This run uses the ASAP7 PDK with modified .lib files. The gates' delay, capacitance and power values were changed, so the results differ from those of the original ASAP7. The other PDK files (.lef, .gds, wire RC) are unchanged.

--- src/rtl/ram8.sv ---
// ram8: 8-word x 16-bit register file with combinational read.
// Ports: CLK, RESET (async, active-high), IN[15:0], LOAD, ADDRESS[2:0], OUT[15:0].
module ram8 (
  input  logic        CLK,
  input  logic        RESET,
  input  logic [15:0] IN,
  input  logic        LOAD,
  input  logic [2:0]  ADDRESS,
  output logic [15:0] OUT
);

  logic [7:0]  w_we;
  logic [15:0] r_word [8];
  logic [15:0] w_rd;

  // One-hot demux of LOAD; all zero when LOAD is low.
  always_comb begin
    w_we = '0;
    if (LOAD) begin
      unique case (ADDRESS)
        3'd0: w_we = 8'b0000_0001;
        3'd1: w_we = 8'b0000_0010;
        3'd2: w_we = 8'b0000_0100;
        3'd3: w_we = 8'b0000_1000;
        3'd4: w_we = 8'b0001_0000;
        3'd5: w_we = 8'b0010_0000;
        3'd6: w_we = 8'b0100_0000;
        3'd7: w_we = 8'b1000_0000;
        default: w_we = '0;
      endcase
    end
  end

  // Each word is 16 enabled D cells; reset clears without a clock.
  for (genvar k = 0; k < 8; k++) begin : g_word
    always_ff @(posedge CLK or posedge RESET) begin
      if (RESET) begin
        r_word[k] <= '0;
      end else if (w_we[k]) begin
        r_word[k] <= IN;
      end
    end
  end

  // Read mux: no bypass, so a write shows only after its edge.
  always_comb begin
    w_rd = '0;
    unique case (ADDRESS)
      3'd0: w_rd = r_word[0];
      3'd1: w_rd = r_word[1];
      3'd2: w_rd = r_word[2];
      3'd3: w_rd = r_word[3];
      3'd4: w_rd = r_word[4];
      3'd5: w_rd = r_word[5];
      3'd6: w_rd = r_word[6];
      3'd7: w_rd = r_word[7];
      default: w_rd = '0;
    endcase
  end

  assign OUT = w_rd;

endmodule

--- config.mk ---
export PLATFORM = asap7
export DESIGN_NAME = ram8
export DESIGN_NICKNAME = d
export VERILOG_FILES = /design/src/rtl/ram8.sv
export SDC_FILE = /design/constraint.sdc
export NUM_CORES = 1
export LEC_CHECK = 0
export BC_NLDM_LIB_FILES = /design/modified/asap7sc7p5t_AO_RVT_FF_nldm_211120.lib /design/modified/asap7sc7p5t_INVBUF_RVT_FF_nldm_220122.lib /design/modified/asap7sc7p5t_OA_RVT_FF_nldm_211120.lib /design/modified/asap7sc7p5t_SIMPLE_RVT_FF_nldm_211120.lib /design/modified/asap7sc7p5t_SEQ_RVT_FF_nldm_220123.lib
export BUFFER_PORTS_ARGS = -buffer_cell BUFx2_ASAP7_75t_R
export CORE_ASPECT_RATIO = 1.5
export CORE_UTILIZATION = 56
export CORNER = BC
export DETAILED_ROUTE_END_ITERATION = 16
export PLACE_DENSITY = 0.79
export SLEW_MARGIN = 20
export SYNTH_ARGS = -nofsm -noshare
export SYNTH_HDL_FRONTEND = slang
export SYNTH_SLANG_ARGS = --single-unit
--- constraint.sdc ---
# times in ps, capacitances in fF
create_clock -name CLK -period 240 [get_ports CLK]
set_input_delay 12 -clock CLK [delete_from_list [all_inputs] [get_ports CLK]]
set_output_delay 12 -clock CLK [all_outputs]
set_load 0.5 [all_outputs]
--- asap7_excerpts/config.mk ---
# Excerpt of asap7/config.mk
# The design's config.mk overrides what is set with ?=.
export DONT_USE_CELLS          = *x1p*_ASAP7* *xp*_ASAP7*
export DONT_USE_CELLS          += SDF* ICG*
export MIN_ROUTING_LAYER       ?= M2
export MIN_CLK_ROUTING_LAYER   ?= M4
export MAX_ROUTING_LAYER       ?= M7
--- asap7_excerpts/tech.lef ---
# Excerpt of asap7/lef/asap7_tech_1x_201209.lef
LAYER M2
  TYPE ROUTING ;
  DIRECTION HORIZONTAL ;
  WIDTH 0.018 ;
  PITCH 0.045 0.036 ;
END M2
LAYER M3
  TYPE ROUTING ;
  DIRECTION VERTICAL ;
  PITCH 0.036 ;
  WIDTH 0.018 ;
END M3
LAYER M4
  TYPE ROUTING ;
  DIRECTION HORIZONTAL ;
  PITCH 0.048 ;
  WIDTH 0.024 ;
END M4
LAYER M5
  TYPE ROUTING ;
  DIRECTION VERTICAL ;
  PITCH 0.048 ;
  WIDTH 0.024 ;
END M5
LAYER M6
  TYPE ROUTING ;
  DIRECTION HORIZONTAL ;
  PITCH 0.064 ;
  WIDTH 0.032 ;
END M6
LAYER M7
  TYPE ROUTING ;
  DIRECTION VERTICAL ;
  PITCH 0.064 ;
  WIDTH 0.032 ;
  TYPE ROUTING ;
  DIRECTION VERTICAL ;
END M7
# Excerpt of asap7/lef/asap7sc7p5t_28_R_1x_220121a.lef
SITE asap7sc7p5t
  CLASS CORE ;
  SIZE 0.054 BY 0.270 ;
END asap7sc7p5t
--- asap7_excerpts/setRC.tcl ---
# Excerpt of asap7/setRC.tcl
# Resistance in kohm and capacitance in fF, per um of wire. Final timing uses extracted values instead.
set_layer_rc -layer M2 -resistance 4.62311E-02 -capacitance 1.84542E-01
set_layer_rc -layer M3 -resistance 3.63251E-02 -capacitance 1.53955E-01
set_layer_rc -layer M4 -resistance 2.03083E-02 -capacitance 1.89434E-01
set_layer_rc -layer M5 -resistance 1.93005E-02 -capacitance 1.71593E-01
set_layer_rc -layer M6 -resistance 1.18619E-02 -capacitance 1.76146E-01
set_layer_rc -layer M7 -resistance 1.25311E-02 -capacitance 1.47030E-01
set_wire_rc -signal -resistance 3.23151E-02 -capacitance 1.73323E-01
set_wire_rc -clock -resistance 5.13971E-02 -capacitance 1.44549E-01
--- asap7_excerpts/modified/cells.lib ---
/* Modified .lib (not the original ASAP7 values) */
/* An excerpt, not the whole library; the values are the modified ones that the flow read. It holds,
   for a selection of cell families, the type with the most instances after synthesis (run 1). Some
   cells of the worst setup path after synthesis (run 1) are included. Some of that path's arcs have
   their delay table, with only the index points near the path's slews and loads. Where several
   tables fit an arc's edges, the slowest sets its delay; tables that set no delay on this path are
   left out. The other tables are samples, cut to their first index points. All files have the units
   and conditions of the first. Everything else is left out. */
/* /design/modified/asap7sc7p5t_AO_RVT_FF_nldm_211120.lib (modified) */
library (asap7sc7p5t_AO_RVT_FF_nldm_211120) {
  delay_model : table_lookup;
  capacitive_load_unit (1,ff);
  leakage_power_unit : "1pW";
  time_unit : "1ps";
  voltage_unit : "1V";
  input_threshold_pct_fall : 50;
  input_threshold_pct_rise : 50;
  nom_voltage : 0.77;
  output_threshold_pct_fall : 50;
  output_threshold_pct_rise : 50;
  slew_lower_threshold_pct_fall : 10;
  slew_lower_threshold_pct_rise : 10;
  slew_upper_threshold_pct_fall : 90;
  slew_upper_threshold_pct_rise : 90;
  lu_table_template (delay_template_7x7_x1) {
    variable_1 : input_net_transition;
    variable_2 : total_output_net_capacitance;
  }
  cell (AO21x1_ASAP7_75t_R) {
    area : 0.08748;
    leakage_power () {
      value : 128.764;
    }
    pin (Y) {
      direction : output;
      function : "(A1 * A2) + (B)";
      max_capacitance : 46.08;
      timing () {
        related_pin : "A1";
        timing_sense : positive_unate;
        timing_type : combinational;
        cell_rise (delay_template_7x7_x1) {
          index_1 ("5, 10");
          index_2 ("0.72, 1.44, 2.88");
          values ( \
            "7.87552, 9.32838, 11.9307", \
            "8.43629, 9.89152, 12.4904" \
          );
        }
      }
    }
    pin (A1) {
      direction : input;
      capacitance : 0.582808;
      rise_capacitance : 0.582808;
      fall_capacitance : 0.574901;
    }
    pin (A2) {
      direction : input;
      capacitance : 0.596123;
      rise_capacitance : 0.596123;
      fall_capacitance : 0.595961;
    }
    pin (B) {
      direction : input;
      capacitance : 0.596395;
      rise_capacitance : 0.589209;
      fall_capacitance : 0.596395;
    }
  }
}
/* /design/modified/asap7sc7p5t_INVBUF_RVT_FF_nldm_220122.lib (modified) */
library (asap7sc7p5t_INVBUF_RVT_FF_nldm_211120) {
  lu_table_template (delay_template_7x7_x1) {
    variable_1 : input_net_transition;
    variable_2 : total_output_net_capacitance;
  }
  cell (BUFx12f_ASAP7_75t_R) {
    area : 0.26244;
    pin (Y) {
      direction : output;
      function : "A";
      max_capacitance : 368.64;
      timing () {
        related_pin : "A";
        timing_sense : positive_unate;
        timing_type : combinational;
        cell_fall (delay_template_7x7_x1) {
          index_1 ("5, 10");
          index_2 ("5.76, 11.52, 23.04");
          values ( \
            "9.55656, 10.9191, 13.1925", \
            "10.8067, 12.1703, 14.461" \
          );
        }
      }
    }
    pin (A) {
      direction : input;
      capacitance : 2.28954;
      rise_capacitance : 2.28954;
      fall_capacitance : 2.28528;
    }
  }
  cell (BUFx3_ASAP7_75t_R) {
    area : 0.08748;
    leakage_power () {
      value : 117.419;
    }
    pin (Y) {
      direction : output;
      function : "A";
      max_capacitance : 92.16;
      timing () {
        related_pin : "A";
        timing_sense : positive_unate;
        timing_type : combinational;
        cell_fall (delay_template_7x7_x1) {
          index_1 ("5, 10");
          index_2 ("5.76, 11.52");
          values ( \
            "12.8716, 16.6138", \
            "14.1261, 17.8698" \
          );
        }
      }
    }
    pin (A) {
      direction : input;
      capacitance : 0.610291;
      rise_capacitance : 0.610162;
      fall_capacitance : 0.610291;
    }
  }
  cell (BUFx6f_ASAP7_75t_R) {
    area : 0.1458;
    pin (Y) {
      direction : output;
      function : "A";
      max_capacitance : 184.32;
      timing () {
        related_pin : "A";
        timing_sense : positive_unate;
        timing_type : combinational;
        cell_fall (delay_template_7x7_x1) {
          index_1 ("5, 10, 20, 40");
          index_2 ("2.88, 5.76, 11.52");
          values ( \
            "9.09644, 10.3685, 12.5063", \
            "10.4248, 11.6876, 13.8411", \
            "12.8237, 14.1061, 16.2201", \
            "16.2667, 17.6202, 19.8323" \
          );
        }
      }
    }
    pin (A) {
      direction : input;
      capacitance : 1.17318;
      rise_capacitance : 1.17318;
      fall_capacitance : 1.17007;
    }
  }
  cell (INVx1_ASAP7_75t_R) {
    area : 0.04374;
    leakage_power () {
      value : 45.0104;
    }
    pin (Y) {
      direction : output;
      function : "!A";
      max_capacitance : 46.08;
      timing () {
        related_pin : "A";
        timing_sense : negative_unate;
        timing_type : combinational;
        cell_rise (delay_template_7x7_x1) {
          index_1 ("5, 10, 20");
          index_2 ("0.72, 1.44");
          values ( \
            "6.12619, 8.45559", \
            "7.86955, 10.4392", \
            "10.3367, 13.75" \
          );
        }
      }
    }
    pin (A) {
      direction : input;
      capacitance : 0.779436;
      rise_capacitance : 0.779393;
      fall_capacitance : 0.779436;
    }
  }
}
/* /design/modified/asap7sc7p5t_OA_RVT_FF_nldm_211120.lib (modified) */
library (asap7sc7p5t_OA_RVT_FF_nldm_211120) {
  lu_table_template (delay_template_7x7_x1) {
    variable_1 : input_net_transition;
    variable_2 : total_output_net_capacitance;
  }
  power_lut_template (power_template_7x7_x1) {
    variable_1 : input_transition_time;
    variable_2 : total_output_net_capacitance;
  }
  cell (OA21x2_ASAP7_75t_R) {
    area : 0.10206;
    leakage_power () {
      value : 211.923;
    }
    pin (Y) {
      direction : output;
      function : "(A1 * B) + (A2 * B)";
      max_capacitance : 92.16;
      timing () {
        related_pin : "B";
        timing_sense : positive_unate;
        timing_type : combinational;
        when : "(A1 * !A2)";
        cell_rise (delay_template_7x7_x1) {
          index_1 ("10, 20, 40");
          index_2 ("1.44, 2.88, 5.76");
          values ( \
            "15.7676, 18.113, 22.1416", \
            "17.4171, 19.7591, 23.791", \
            "19.976, 22.3791, 26.4711" \
          );
        }
      }
      internal_power () {
        related_pin : "B";
        when : "(!A1 * A2)";
        rise_power (power_template_7x7_x1) {
          index_1 ("5, 10, 20");
          index_2 ("1.44, 2.88, 5.76");
          values ( \
            "0.2211, 0.231332, 0.242734", \
            "0.215092, 0.224645, 0.236653", \
            "0.210249, 0.217085, 0.221296" \
          );
        }
      }
    }
    pin (A1) {
      direction : input;
      capacitance : 0.544154;
      rise_capacitance : 0.536906;
      fall_capacitance : 0.544154;
    }
    pin (A2) {
      direction : input;
      capacitance : 0.570671;
      rise_capacitance : 0.570671;
      fall_capacitance : 0.57061;
    }
    pin (B) {
      direction : input;
      capacitance : 0.559962;
      rise_capacitance : 0.559962;
      fall_capacitance : 0.553742;
    }
  }
}
/* /design/modified/asap7sc7p5t_SIMPLE_RVT_FF_nldm_211120.lib (modified) */
library (asap7sc7p5t_SIMPLE_RVT_FF_nldm_250407) {
  lu_table_template (delay_template_7x7) {
    variable_1 : input_net_transition;
    variable_2 : total_output_net_capacitance;
  }
  power_lut_template (power_template_7x7) {
    variable_1 : input_transition_time;
    variable_2 : total_output_net_capacitance;
  }
  cell (AND2x4_ASAP7_75t_R) {
    area : 0.1458;
    cell_leakage_power : 232.134;
    leakage_power () {
      value : 232.134;
    }
    pin (Y) {
      direction : output;
      function : "(A * B)";
      max_capacitance : 184.32;
      timing () {
        related_pin : "A";
        timing_sense : positive_unate;
        timing_type : combinational;
        cell_rise (delay_template_7x7) {
          index_1 ("5, 10, 20");
          index_2 ("2.88, 5.76");
          values ( \
            "8.92023, 10.4943", \
            "9.53429, 11.1087", \
            "10.6063, 12.1899" \
          );
        }
      }
    }
    pin (A) {
      direction : input;
      capacitance : 0.880066;
      rise_capacitance : 0.880066;
      fall_capacitance : 0.86243;
    }
    pin (B) {
      direction : input;
      capacitance : 0.848094;
      rise_capacitance : 0.846589;
      fall_capacitance : 0.848094;
    }
  }
  cell (NAND2x1_ASAP7_75t_R) {
    area : 0.08748;
    cell_leakage_power : 83.9762;
    leakage_power () {
      value : 83.9762;
    }
    pin (Y) {
      direction : output;
      function : "(!A) + (!B)";
      max_capacitance : 46.08;
      timing () {
        related_pin : "B";
        timing_sense : negative_unate;
        timing_type : combinational;
        cell_rise (delay_template_7x7) {
          index_1 ("5, 10");
          index_2 ("0.72, 1.44");
          values ( \
            "5.98043, 7.97961", \
            "7.49172, 9.51973" \
          );
        }
      }
      internal_power () {
        related_pin : "B";
        rise_power (power_template_7x7) {
          index_1 ("5, 10");
          index_2 ("0.72, 1.44, 2.88");
          values ( \
            "0.31338, 0.342626, 0.369385", \
            "0.285821, 0.311195, 0.340708" \
          );
        }
      }
    }
    pin (A) {
      direction : input;
      capacitance : 1.26241;
      rise_capacitance : 1.26241;
      fall_capacitance : 1.22301;
    }
    pin (B) {
      direction : input;
      capacitance : 1.26424;
      rise_capacitance : 1.26236;
      fall_capacitance : 1.26424;
    }
  }
  cell (NOR2x2_ASAP7_75t_R) {
    area : 0.1458;
    cell_leakage_power : 76.1511;
    leakage_power () {
      value : 76.1511;
    }
    pin (Y) {
      direction : output;
      function : "(!A * !B)";
      max_capacitance : 92.16;
      timing () {
        related_pin : "A";
        timing_sense : negative_unate;
        timing_type : combinational;
        cell_rise (delay_template_7x7) {
          index_1 ("5, 10");
          index_2 ("1.44, 2.88");
          values ( \
            "7.71756, 9.89643", \
            "9.07559, 11.3303" \
          );
        }
      }
    }
    pin (A) {
      direction : input;
      capacitance : 1.79206;
      rise_capacitance : 1.73296;
      fall_capacitance : 1.79206;
    }
    pin (B) {
      direction : input;
      capacitance : 1.89259;
      rise_capacitance : 1.89259;
      fall_capacitance : 1.88901;
    }
  }
  cell (OR4x1_ASAP7_75t_R) {
    area : 0.10206;
    cell_leakage_power : 111.996;
    leakage_power () {
      value : 111.996;
    }
    pin (Y) {
      direction : output;
      function : "(A) + (B) + (C) + (D)";
      max_capacitance : 46.08;
      timing () {
        related_pin : "C";
        timing_sense : positive_unate;
        timing_type : combinational;
        cell_fall (delay_template_7x7) {
          index_1 ("5, 10");
          index_2 ("0.72, 1.44");
          values ( \
            "22.76, 25.383", \
            "23.573, 26.1839" \
          );
        }
      }
    }
    pin (A) {
      direction : input;
      capacitance : 0.7489;
      rise_capacitance : 0.7489;
      fall_capacitance : 0.747133;
    }
    pin (B) {
      direction : input;
      capacitance : 0.699555;
      rise_capacitance : 0.686444;
      fall_capacitance : 0.699555;
    }
    pin (C) {
      direction : input;
      capacitance : 0.698061;
      rise_capacitance : 0.683619;
      fall_capacitance : 0.698061;
    }
    pin (D) {
      direction : input;
      capacitance : 0.718705;
      rise_capacitance : 0.703004;
      fall_capacitance : 0.718705;
    }
  }
  cell (TIEHIx1_ASAP7_75t_R) {
    area : 0.04374;
    cell_leakage_power : 1.427;
    leakage_power () {
      value : 1.427;
    }
    pin (H) {
      direction : output;
      function : "1";
    }
  }
}
/* /design/modified/asap7sc7p5t_SEQ_RVT_FF_nldm_220123.lib (modified) */
library (asap7sc7p5t_SEQ_RVT_FF_nldm_220123) {
  lu_table_template (delay_template_7x7) {
    variable_1 : input_net_transition;
    variable_2 : total_output_net_capacitance;
  }
  power_lut_template (passive_power_template_7x1) {
    variable_1 : input_transition_time;
  }
  cell (DFFASRHQNx1_ASAP7_75t_R) {
    area : 0.37908;
    leakage_power () {
      value : 236.432;
    }
    pin (QN) {
      direction : output;
      function : "IQN";
      max_capacitance : 46.08;
      timing () {
        related_pin : "CLK";
        timing_sense : non_unate;
        timing_type : rising_edge;
        cell_rise (delay_template_7x7) {
          index_1 ("5, 10, 20");
          index_2 ("0.72, 1.44, 2.88");
          values ( \
            "24.7524, 27.1188, 31.0246", \
            "25.7675, 28.1407, 32.0484", \
            "27.5818, 29.9552, 33.8625" \
          );
        }
      }
    }
    pin (CLK) {
      direction : input;
      capacitance : 0.39749;
      rise_capacitance : 0.39749;
      fall_capacitance : 0.397337;
      internal_power () {
        when : "(!D * !RESETN * !SETN * !QN)";
        rise_power (passive_power_template_7x1) {
          index_1 ("5, 10, 20");
          values ( \
            "0.36126, 0.356033, 0.35097" \
          );
        }
      }
    }
    pin (D) {
      direction : input;
      capacitance : 0.492509;
      rise_capacitance : 0.492509;
      fall_capacitance : 0.490204;
    }
    pin (RESETN) {
      direction : input;
      capacitance : 0.634298;
      rise_capacitance : 0.634298;
      fall_capacitance : 0.632239;
    }
    pin (SETN) {
      direction : input;
      capacitance : 0.919923;
      rise_capacitance : 0.918067;
      fall_capacitance : 0.919923;
    }
    ff (IQN,IQNN) {
      clear : "!SETN";
      clocked_on : "CLK";
      next_state : "!D";
      preset : "!RESETN";
    }
  }
}
(results with the modified .lib)
## Word-level counts from Yosys, hierarchy flattened

Memories as Yosys holds them, arrays and structs flattened.
Index checks and enable logic that the tools add are counted.

| operators by class | value |
|---|---|
| div/mod/pow operators | 0 |
| equality and inequality tests | 7 |
| shift-type cells | 0 |
| order comparisons | 0 |
| multiply operators | 0 |
| bitwise operators | 0 |
| reductions and logical operators | 1 |
| $add $sub $neg | 0 |
| mux-type cells | 2 |

Operator list:

| cell | number |
|---|---|
| 16-bit one-hot mux with 8 select lines | 1 |
| 3-bit == test, second input constant | 4 |
| 8-bit 2-to-1 mux | 1 |
| 3-bit by 2-bit == test with 1-bit output, second input constant | 2 |
| 3-bit by 1-bit == test with 1-bit output, second input constant | 1 |
| 3-bit logical NOT | 1 |

| storage, ports and cells | value |
|---|---|
| RAM bits | 0 |
| logic and storage cells | 19 |
| register bits after elaboration | 128 |
| output and inout bits | 16 |
| memories | 1 |
| bits in latches | 0 |
| memory bits (read-only) | 64 |
| input port bits | 22 |

Memory list:

| name | depth | width | rd ports | clocked after Yosys merged registers in | wr ports | RTL line | text |
|---|---|---|---|---|---|---|---|
| (name not given) | 8 | 8 | 1 | 0 | 0 | 20 | `unique case (ADDRESS)` |

## Logic depth before layout (Yosys ltp)

Gate-level depths: netlist (run 1).

| depth | value |
|---|---|
| depth after elaboration | 2 |
| depth in mapped cells | 7 |
| depth with buffers taken out | 4 |

## Worst setup path after synthesis (run 1)

Ideal clock, no wire load.

| timing path | value |
|---|---|
| kind | input to register |
| start | input port ADDRESS[2] |
| end | register r_word[115] (netlist bit) |
| stages | 7 |
| arrival time | 102.5 ps |
| setup slack | 127.7 ps |
| required time | 230.2 ps |
| buffers on the path | 4 |
| setup time | 9.8 ps |
| cell sequence | BUFx6f -> BUFx12f -> OR4x1 -> BUFx3 -> BUFx6f -> NAND2x1 -> OA21x2 |

| on the way | value |
|---|---|
| longest elaborated chain between the ends | 2 |

RTL lines:

| item | RTL line | text |
|---|---|---|
| start: declaration | 8 | `input logic [2:0] ADDRESS,` |
| memory 8 x 8 bit | -- |  |
| 8-bit 2-to-1 mux | 19 | `if (LOAD) begin` |
| end signal: indexed assignment | 38 | `r_word[k] <= '0;` |
| end signal: indexed assignment | 40 | `r_word[k] <= IN;` |
| end: declaration | 13 | `logic [15:0] r_word [8];` |

Every way passes these cells.
A chain may end at the register's enable or synchronous reset.

## Final worst setup path (run 1)

| timing path | value |
|---|---|
| start | input port ADDRESS[0] |
| end | output port OUT[11] |

| on the way | value |
|---|---|
| longest elaborated chain between the ends | 2 |
| elaborated cells between the ends (all ways) | 9 |
| classes of those cells | eq/ne: 7; mux: 1; reduce/logical: 1 |

RTL lines:

| item | RTL line | text |
|---|---|---|
| 3-bit == test, or another cell as far along | 48 | `unique case (ADDRESS)` |
| 16-bit one-hot mux with 8 select lines * | 48 |  |
| end: declaration | 9 | `output logic [15:0] OUT` |

Mark *: on every way between the ends. The rest lies on a longest branch, timed or not.

## Use of the excerpt's cells after synthesis (run 1)

Cells by type:

| cell type | number | total area (um2) |
|---|---|---|
| NAND2x1 | 187 | 16.359 |
| DFFASRHQNx1 | 128 | 48.522 |
| OA21x2 | 128 | 13.064 |
| INVx1 | 59 | 2.581 |
| OR4x1 | 19 | 1.939 |
| BUFx3 | 18 | 1.575 |
| BUFx6f | 13 | 1.895 |
| BUFx12f | 7 | 1.837 |
| AND2x4 | 3 | 0.437 |
| AO21x1 | 2 | 0.175 |
| NOR2x2 | 1 | 0.146 |
| TIEHIx1 | 1 | 0.044 |
| types not in the excerpt (10) | 98 | 10.308 |
| total | 664 | 98.882 |

## Cell delays on the worst setup path before layout (run 1)

Ideal clock, no wire load.

| start of the path | value |
|---|---|
| kind | input to register |
| arrival at the input port | 12.0 ps |

Arc by arc:

| cell type | timing arc | transitions | slew at the input (ps) | load (fF) | arc delay (ps) | output arrival (ps) |
|---|---|---|---|---|---|---|
| BUFx6f | A to Y | fall to fall | 0.0 | 6.43 | 9.3 | 21.3 |
| BUFx12f | A to Y | fall to fall | 6.9 | 8.41 | 10.7 | 31.9 |
| OR4x1 | C to Y | fall to fall | 6.1 | 0.61 | 22.5 | 54.5 |
| BUFx3 | A to Y | fall to fall | 8.5 | 6.59 | 14.3 | 68.8 |
| BUFx6f | A to Y | fall to fall | 11.0 | 8.48 | 12.9 | 81.7 |
| NAND2x1 | B to Y | fall to rise | 8.3 | 0.56 | 6.5 | 88.3 |
| OA21x2 | B to Y | rise to rise | 10.2 | 0.49 | 14.3 | 102.5 |

| at the end point | value |
|---|---|
| arrival time | 102.5 ps |
| required time | 230.2 ps |
| setup slack | 127.7 ps |

(results with the modified .lib)
==> results of run 1 <==
## what timing repair did
| item | 4_1_cts | 5_1_grt |
|---|---|---|
| endpoints found under the hold margin | 142 | 0 |
| resized for setup | 0 | 0 |
| hold buffers | 34 | 0 |
## power groups by stage
stage | Clock (mW) | Combinational, mW | Sequential, mW
final | 1.21 | 0.596 | 1.18
after CTS | 1.22 | 0.595 | 1.18
after detailed placement | 0 | 0.573 | 1.19
after floorplan | 0 | 0.519 | 1.18
after global routing | 1.24 | 0.623 | 1.19
after global placement | 0 | 0.565 | 1.19
## final cells by class
cell class	count	area, um^2	area share
Tie cell	128	5.599	0.04944
Clock inverter	8	0.4666	0.004120
Clock buffer	23	4.811	0.04249
Sequential cell	128	48.52	0.4285
Tap cell	118	3.441	0.03038
Inverter	61	2.756	0.02433
Timing Repair Buffer	86	6.721	0.05935
Multi-Input combinational cell	420	40.93	0.3614
## tightest hold or removal path, delay by kind of cell
family / cells / cell delay [ps]
buffers and inverters: 3 / 53
## per-stage QoR
| step | cell area, um^2 | std cells | setup slack (ps) | utilization |
|---|---|---|---|---|
| after floorplan | 104.5 | 791 | 114.1 | - |
| after global placement | 105.5 | 907 | 71.71 | 0.6131 |
| after detailed placement | 105.5 | 907 | 72.09 | 0.6131 |
| after CTS | 113.2 | 972 | 71.69 | 0.6582 |
| after global routing | 113.2 | 972 | 66.78 | 0.6582 |
| final | 113.2 | 972 | 67.76 | 0.6582 |
## Yosys cell counts
library cell	count	area, um^2
AND2x2	2	0.1750
AND2x4	3	0.4374
AND3x1	2	0.1750
AO21x1	2	0.1750
BUFx12f	7	1.837
BUFx2	12	0.8748
BUFx3	18	1.575
BUFx4f	4	0.4666
BUFx6f	13	1.895
DFFASRHQNx1	128	48.52
INVx1	59	2.581
INVx3	1	0.07290
INVx4	1	0.08748
NAND2x1	187	16.36
NOR2x2	1	0.1458
OA211x2	60	6.998
OA21x2	128	13.06
OAI21x1	2	0.2333
OR2x2	2	0.1750
OR3x1	12	1.050
OR4x1	19	1.939
TIEHIx1	1	0.04374
## kinds of logic after synthesis
group                  share of synthesized area
and+or+nand+nor                           0.2069
AOI/OAI and AO/OA                         0.2070
DFF                                       0.4907
buffers and inverters                    0.09496
other                                  0.0004423
## worst paths after layout
check / startpoint / endpoint / slack, ps / cells past startpoint
hold reg to reg: r_word[12] / r_word[12] / 37 / 2
setup reg to reg: r_word[91] / r_word[91] / 170 / 2
max in group asynchronous: RESET / r_word[84] / 173 / 4
setup / recovery: ADDRESS[0] / OUT[11] / 68 / 6
min in group CLK: IN[2] / r_word[2] / 6 / 4
hold / removal: RESET / r_word[113] / 2 / 3
## layer usage
| layer | vias up | part of all wire | routed length, um |
|---|---|---|---|
| M1 | 2418 | - | - |
| M2 | 3797 | 0.34 | 662 |
| M3 | 456 | 0.54 | 1074 |
| M4 | 29 | 0.10 | 207 |
| M5 | 0 | 0.015 | 30 |
| M6 | 0 | 0 | 0 |
| M7 | - | 0 | 0 |
==> results.cfg, run 1 <==
[clock_tree]
clk_latency_ps = 45
h-tree-depth = 4
clkSlewWorstSetupHoldPaths_ps = 8
clk_path_buf_depth = 2
cts_tree = done
postCtsSetupRepairBufs = 0
numCtsBuffers = 17
cts-root-buf = BUFx4
clock-sinks = 128

[synth]
postSynthAreaPerCell_um2 = 0.1489
ys_seq_area_frac = 0.4907
ys_types = 22
ys_warn_count = 1
netlist_area_um2 = 98.88
netlist_instances = 664
ys_seq_elements = 128

[setup_path]
cp_top_family = buffers and inverters
timing.critical_path.buf_inv = 3
crit_top_cell = BUFx2
required_ps = 228
crit_type = in2out
critPathArrivalTime_ps = 160
worstPathCellList = BUFx2, BUFx3, NAND2x1, OA211x2, OR4x1, BUFx2
cp-start-kind = input pin
cp_slowest_cell = BUFx3
critPathCaptureType = primary output
cp_max_fo = 41
max_stage_delay_ps = 35

[final_layout]
top_register = r_word
nFillCells = 866
syn2layout_area_growth_pct = 14.52
mostFrequentLayoutCells = 187 x NAND2x1, 128 x OA21x2, 128 x DFFASRHQNx1, 128 x TIEHIx1, 72 x BUFx2
final_common_cell = NAND2x1
top_regs = r_word x128
largest_reg_flops = 128
nets = 864
drive_gt1_frac = 0.3665
n_antenna_cell = 0

[route]
vias_per_cell = 6.893
drt_first_pass_iters = 4
drc = 0
vias = 6700
drt_wl_total_um = 1974
postRouteAntennaNets = 0
wl_per_cell_um = 2.031
drtIter0Drc = 154

[floorplan]
row_count = 59
die_y_um = 18.27
start_util = 0.5747
ios = 38
dieArea_um2 = 234.8
die_w_um = 12.85
core_area_um2 = 172.0

[pwr]
p_sw_frac = 0.2175
p_clk_frac = 0.406
finalPower_mw = 2.987
ir_worst_vdd_uv = 12140
seqPwrFrac = 0.395
p_sw_uw = 649.7
p_int_mw = 2.337
combPwrFrac = 0.200
cellPowerDensity_nw_per_um2 = 26380
leakagePower_nw = 77.69

[job]
cap_violations = 0

[global_routing]
grt_pass1_vias = 6235
m4_usage = 0.01788
grt_pass1_wl_um = 3208
overflow = 0
grtUsagem3 = 0.2260
grtUsageTotal = 0.1048
grt_busiest_layer = M2
m2_usage = 0.2437
grt_max_degree = 57

[sta]
clock.fmax_mhz = 5806
maxSlewHeadroom = 0.6677
fin_hold_ws_ps = 2.285
min_period_ps = 172.2
tns_ps = 0
hold_viol = 0
slew_violations = 0
fin_worst_skew_ps = 0
finalCritPeriodShare = 0.7176
final-setup-viol-count = 0
worstMarginPinSlew_ps = 106.4
rsz0062_at_grt = false

[hold_path]
hp-class = in2async

[placed_design]
gp_congestion = 0.5548
portBuffers = 37
hpwl_um = 1273

[outcome]
run_status = complete, no violations
Note: power is estimated with default switching activity, not from simulation.
==> inputs of run 2 (changes only) <==
Clock period 240 ps to 150 ps, I/O delays scaled along.
(results with the modified .lib)
==> results.cfg, run 2 (synthesized netlist as in run 1, its figures left out) <==
[pwr]
leakagePower_nw = 83.24
ir_worst_vdd_uv = 18860
cellPowerDensity_nw_per_um2 = 42500

[route]
m3_wirelength_um = 1130
drc = 0
drt_first_pass_iters = 4
postRouteAntennaNets = 0
m4_length_um = 212
routedLengthm2_um = 665
wl_per_cell_um = 1.948
drtIter0Drc = 108
vias = 7000
drt_wl_total_um = 2045
vias_per_cell = 6.667

[global_routing]
overflow = 0
grtUsageTotal = 0.1065
grt_pass1_wl_um = 3246
grt_max_degree = 49
grt_pass1_vias = 6401

[final_layout]
largest_reg_flops = 128
mostFrequentLayoutCells = 187 x NAND2x1, 128 x OA21x2, 128 x DFFASRHQNx1, 128 x TIEHIx1, 97 x BUFx3
top_register = r_word
drive_gt1_frac = 0.4227
nets = 943
n_antenna_cell = 0
final_common_cell = NAND2x1
syn2layout_area_growth_pct = 21.97
top_regs = r_word x128

[sta]
clock.fmax_mhz = 6628
worstMarginPinSlew_ps = 70.44
finalCritPeriodShare = 1.006
fin_worst_skew_ps = 0
tns_ps = -1.017
final-setup-viol-count = 2
maxSlewHeadroom = 0.7799
slew_violations = 0
layout_setup_ws_ps = -0.8718
hold_viol = 0
rsz0062_at_grt = true
min_period_ps = 150.9

[clock_tree]
clkSlewWorstSetupHoldPaths_ps = 8
clk_latency_ps = 45
cts-root-buf = BUFx4
cts_tree = done
numCtsBuffers = 17
clk_path_buf_depth = 2
h-tree-depth = 4
clock-sinks = 128

[setup_path]
crit_type = reg2out
cp_max_fo = 2
critPathCaptureType = primary output
cp-start-kind = flip-flop
required_ps = 143
critPathLaunch = r_word[5]
r2r-start = r_word[5]
critPathArrivalTime_ps = 143

[placed_design]
hpwl_um = 1331
portBuffers = 37
gp_congestion = 0.5544
dpl_worst_slack_ps = 11.69

[job]
cap_violations = 0

[floorplan]
core_area_um2 = 172.0
start_util = 0.5747
die_y_um = 18.27
row_count = 59
dieArea_um2 = 234.8
die_w_um = 12.85
ios = 38

[outcome]
run_status = complete, but fails checks
violations = setup timing

[hold_path]
hp-class = in2async
run 2: changes by cell type in the layout (fill, tap and decap cells not counted), sizes merged:
| cell | change |
|---|---|
| BUF | +77 |
| INV | +1 |
run 2: worst max-delay path: stages (launching register included):
cell	delay, ps
DFFASRHQNx1	30
NAND2x1	6
OA211x2	26
OR4x1	26
BUFx3	11
run 2: final cells by class:
class / instances / area, um^2
tie cells: 128 / 5.599
fillers: 827 / 51.44
clock inverters: 9 / 0.6269
flip-flops and latches: 128 / 48.52
repair buffers: 165 / 14.03
well taps: 118 / 3.441
inverters: 61 / 2.756
clock buffers: 21 / 4.709
multi-input cells: 420 / 40.93
run 2: worst paths after layout:
| path | to | slack, ps | cells past startpoint |
|---|---|---|---|
| max | OUT[5] | -0.9 | 4 |
| min | r_word[17] | 0.01 | 4 |
| max reg2reg | r_word[5] | 67 | 4 |
| min reg2reg | r_word[32] | 36 | 2 |
| max in group asynchronous | r_word[116] | 95 | 5 |
| min in group CLK | r_word[107] | 1 | 4 |
run 2: report_power, final:
group,switching (mW),internal (mW)
Clock,0.475,1.48
Sequential,0.207,1.65
Combinational,0.427,0.884
Total,1.11,4.02
run 2: what timing repair did:
| item | 4_1_cts | 5_1_grt |
|---|---|---|
| setup buffers | 35 | 34 |
| gates resized for setup | 6 | 6 |
| pin swaps | 34 | 45 |
| hold buffers | 34 | 1 |
| setup endpoints to repair | 13 | 14 |
| cloned | 0 | 0 |
| endpoints found under the hold margin | 144 | 3 |
run 2: metal layers:
| layer | part of all wire | track usage |
|---|---|---|
| M2 | 0.33 | 0.2394 |
| M5 | 0.018 | 0.02232 |
| M4 | 0.10 | 0.02503 |
| M3 | 0.55 | 0.2318 |
| M6 | 0 | 0 |
| M7 | 0 | 0 |
run 2: metrics by stage:
stage	power [mW]	instance area (um^2)	instances	util	hold slack (ps)
after floorplan	2.715	104.5	791	-	14.14
after global placement	2.815	106.5	916	0.6191	26.97
after detailed placement	2.830	106.5	916	0.6191	28.19
after CTS	4.967	117.5	1015	0.6828	0.06990
after global routing	5.227	120.6	1050	0.7010	0.3348
final	5.126	120.6	1050	0.7010	0.01339
==> inputs of run 3 (changes only) <==
Settings changed: CORE_UTILIZATION 56 to 57, CTS_BUF_LIST set to BUFx2_ASAP7_75t_R, PLACE_DENSITY 0.79 to 0.8.
(results with the modified .lib)
==> results.cfg, run 3 (synthesized netlist as in run 1, its figures left out) <==
[outcome]
run_status = complete, no violations

[placed_design]
portBuffers = 37
hpwl_um = 1295
gp_congestion = 0.5306

[setup_path]
worstPathCellList = NAND2x1, OA211x2, OR4x1, BUFx3
cp_slowest_cell = DFFASRHQNx1
cp_top_family = flip-flops
critPathCaptureType = primary output
cp_max_fo = 2
required_ps = 143
cp-start-kind = flip-flop
critPathArrivalTime_ps = 142
path_depth = 4
crit_type = reg2out
r2r_cells = 3
max_stage_delay_ps = 32
timing.critical_path.buf_inv = 1

[hold_path]
hold_depth = 4
hp-class = in2reg

[sta]
slew_violations = 0
min_period_ps = 149.3
rsz0062_at_grt = true
hold_viol = 0
final-setup-viol-count = 0
fin_worst_skew_ps = 0
worstMarginPinSlew_ps = 147.0
finalCritPeriodShare = 0.9951
clock.fmax_mhz = 6700
maxSlewHeadroom = 0.5405
fin_hold_ws_ps = 2.431

[pwr]
finalPower_mw = 3.842
ir_worst_vdd_uv = 14970
leakagePower_nw = 80.66
cellPowerDensity_nw_per_um2 = 32750

[route]
wl_per_cell_um = 1.962
vias_per_cell = 6.733
m4_length_um = 229
drtIter0Drc = 109
drc = 0
vias = 7009
drt_first_pass_iters = 4
postRouteAntennaNets = 0
drt_wl_total_um = 2042
routedLengthm2_um = 639
m3_wirelength_um = 1150

[floorplan]
die_y_um = 18.13
die_w_um = 12.75
row_count = 59
start_util = 0.5806
ios = 38
dieArea_um2 = 231.2
core_area_um2 = 170.3

[global_routing]
grt_max_degree = 99
overflow = 0
grt_pass1_wl_um = 3259
grtUsageTotal = 0.1094
grt_pass1_vias = 6381

[clock_tree]
clkSlewWorstSetupHoldPaths_ps = 20
clk_path_buf_depth = 2
numCtsBuffers = 17
cts_tree = done
h-tree-depth = 4
clk_latency_ps = 42
clock-sinks = 128
cts-root-buf = BUFx2

[final_layout]
nets = 932
largest_reg_flops = 128
top_regs = r_word x128
final_common_cell = NAND2x1
mostFrequentLayoutCells = 187 x NAND2x1, 128 x OA21x2, 128 x DFFASRHQNx1, 128 x TIEHIx1, 84 x BUFx2
n_antenna_cell = 0
drive_gt1_frac = 0.4160
nFillCells = 842
top_register = r_word
syn2layout_area_growth_pct = 18.65
post-route-util = 0.6888

[job]
cap_violations = 0
[run 3: cell types whose count changed in the layout (fill, tap and decap cells not counted)]
cell and change:
INVx3 +5, BUFx3 -22, BUFx10 -16, BUFx4 -1, INVx2 +1, BUFx2 +24
BUFx6f +3, INVx1 +1, BUFx12 -2, INVx4 -2
[run 3: final timing paths]
path / startpoint / to / slack [ps]
setup / recovery: r_word[81] / OUT[1] / 0.7
hold / removal: IN[15] / r_word[111] / 2
setup reg to reg: r_word[81] / r_word[81] / 74
hold reg to reg: r_word[44] / r_word[44] / 36
max in group asynchronous: RESET / r_word[127] / 89
min in group asynchronous: RESET / r_word[77] / 5
[run 3: layout make-up]
cell class / count / area (um^2) / area share
clock buffers: 18 / 1.312 / 0.01118
clock inverters: 14 / 0.9185 / 0.007829
inverters: 61 / 2.756 / 0.02349
multi-input cells: 420 / 40.93 / 0.3488
flip-flops and latches: 128 / 48.52 / 0.4136
well taps: 118 / 3.441 / 0.02933
tie cells: 128 / 5.599 / 0.04772
repair buffers: 154 / 13.85 / 0.1181
[run 3: metrics by stage]
step / cell area (um^2) / setup WS [ps] / setup TNS, ps / instances
6_report: 117.3 / 0.7384 / 0 / 1041
3_5_place_dp: 107.3 / 13.30 / 0 / 915
5_1_grt: 117.3 / -5.092 / -49.15 / 1041
3_3_place_gp: 107.3 / 15.68 / 0 / 915
4_1_cts: 114.0 / -0.7430 / -0.7430 / 1004
2_1_floorplan: 104.5 / 28.60 / 0 / 791
[run 3: layer usage]
metal	up-vias	track usage	share of wire
M6	0	0	0
M4	31	0.02624	0.11
M3	522	0.2452	0.56
M5	0	0.01742	0.011
M2	3901	0.2434	0.31
M1	2555	-	-
M7	-	0	0
[run 3: report_power, final]
part,switching [mW],internal (mW)
combinational,0.412,0.835
sequential,0.210,1.63
clock,0.442,0.309
[run 3: timing repair]
action                     CTS  global route
pin swaps                   14            54
hold endpoints to repair   202            26
setup endpoints to repair   12            14
hold buffers                34             8
setup buffers               23            29
gates resized for setup      2            11
[run 3: tightest hold or removal path, delay by kind of cell]
family / cells / cell delay, ps
AO/OA/AOI/OAI: 1 / 16
buffers and inverters: 3 / 31
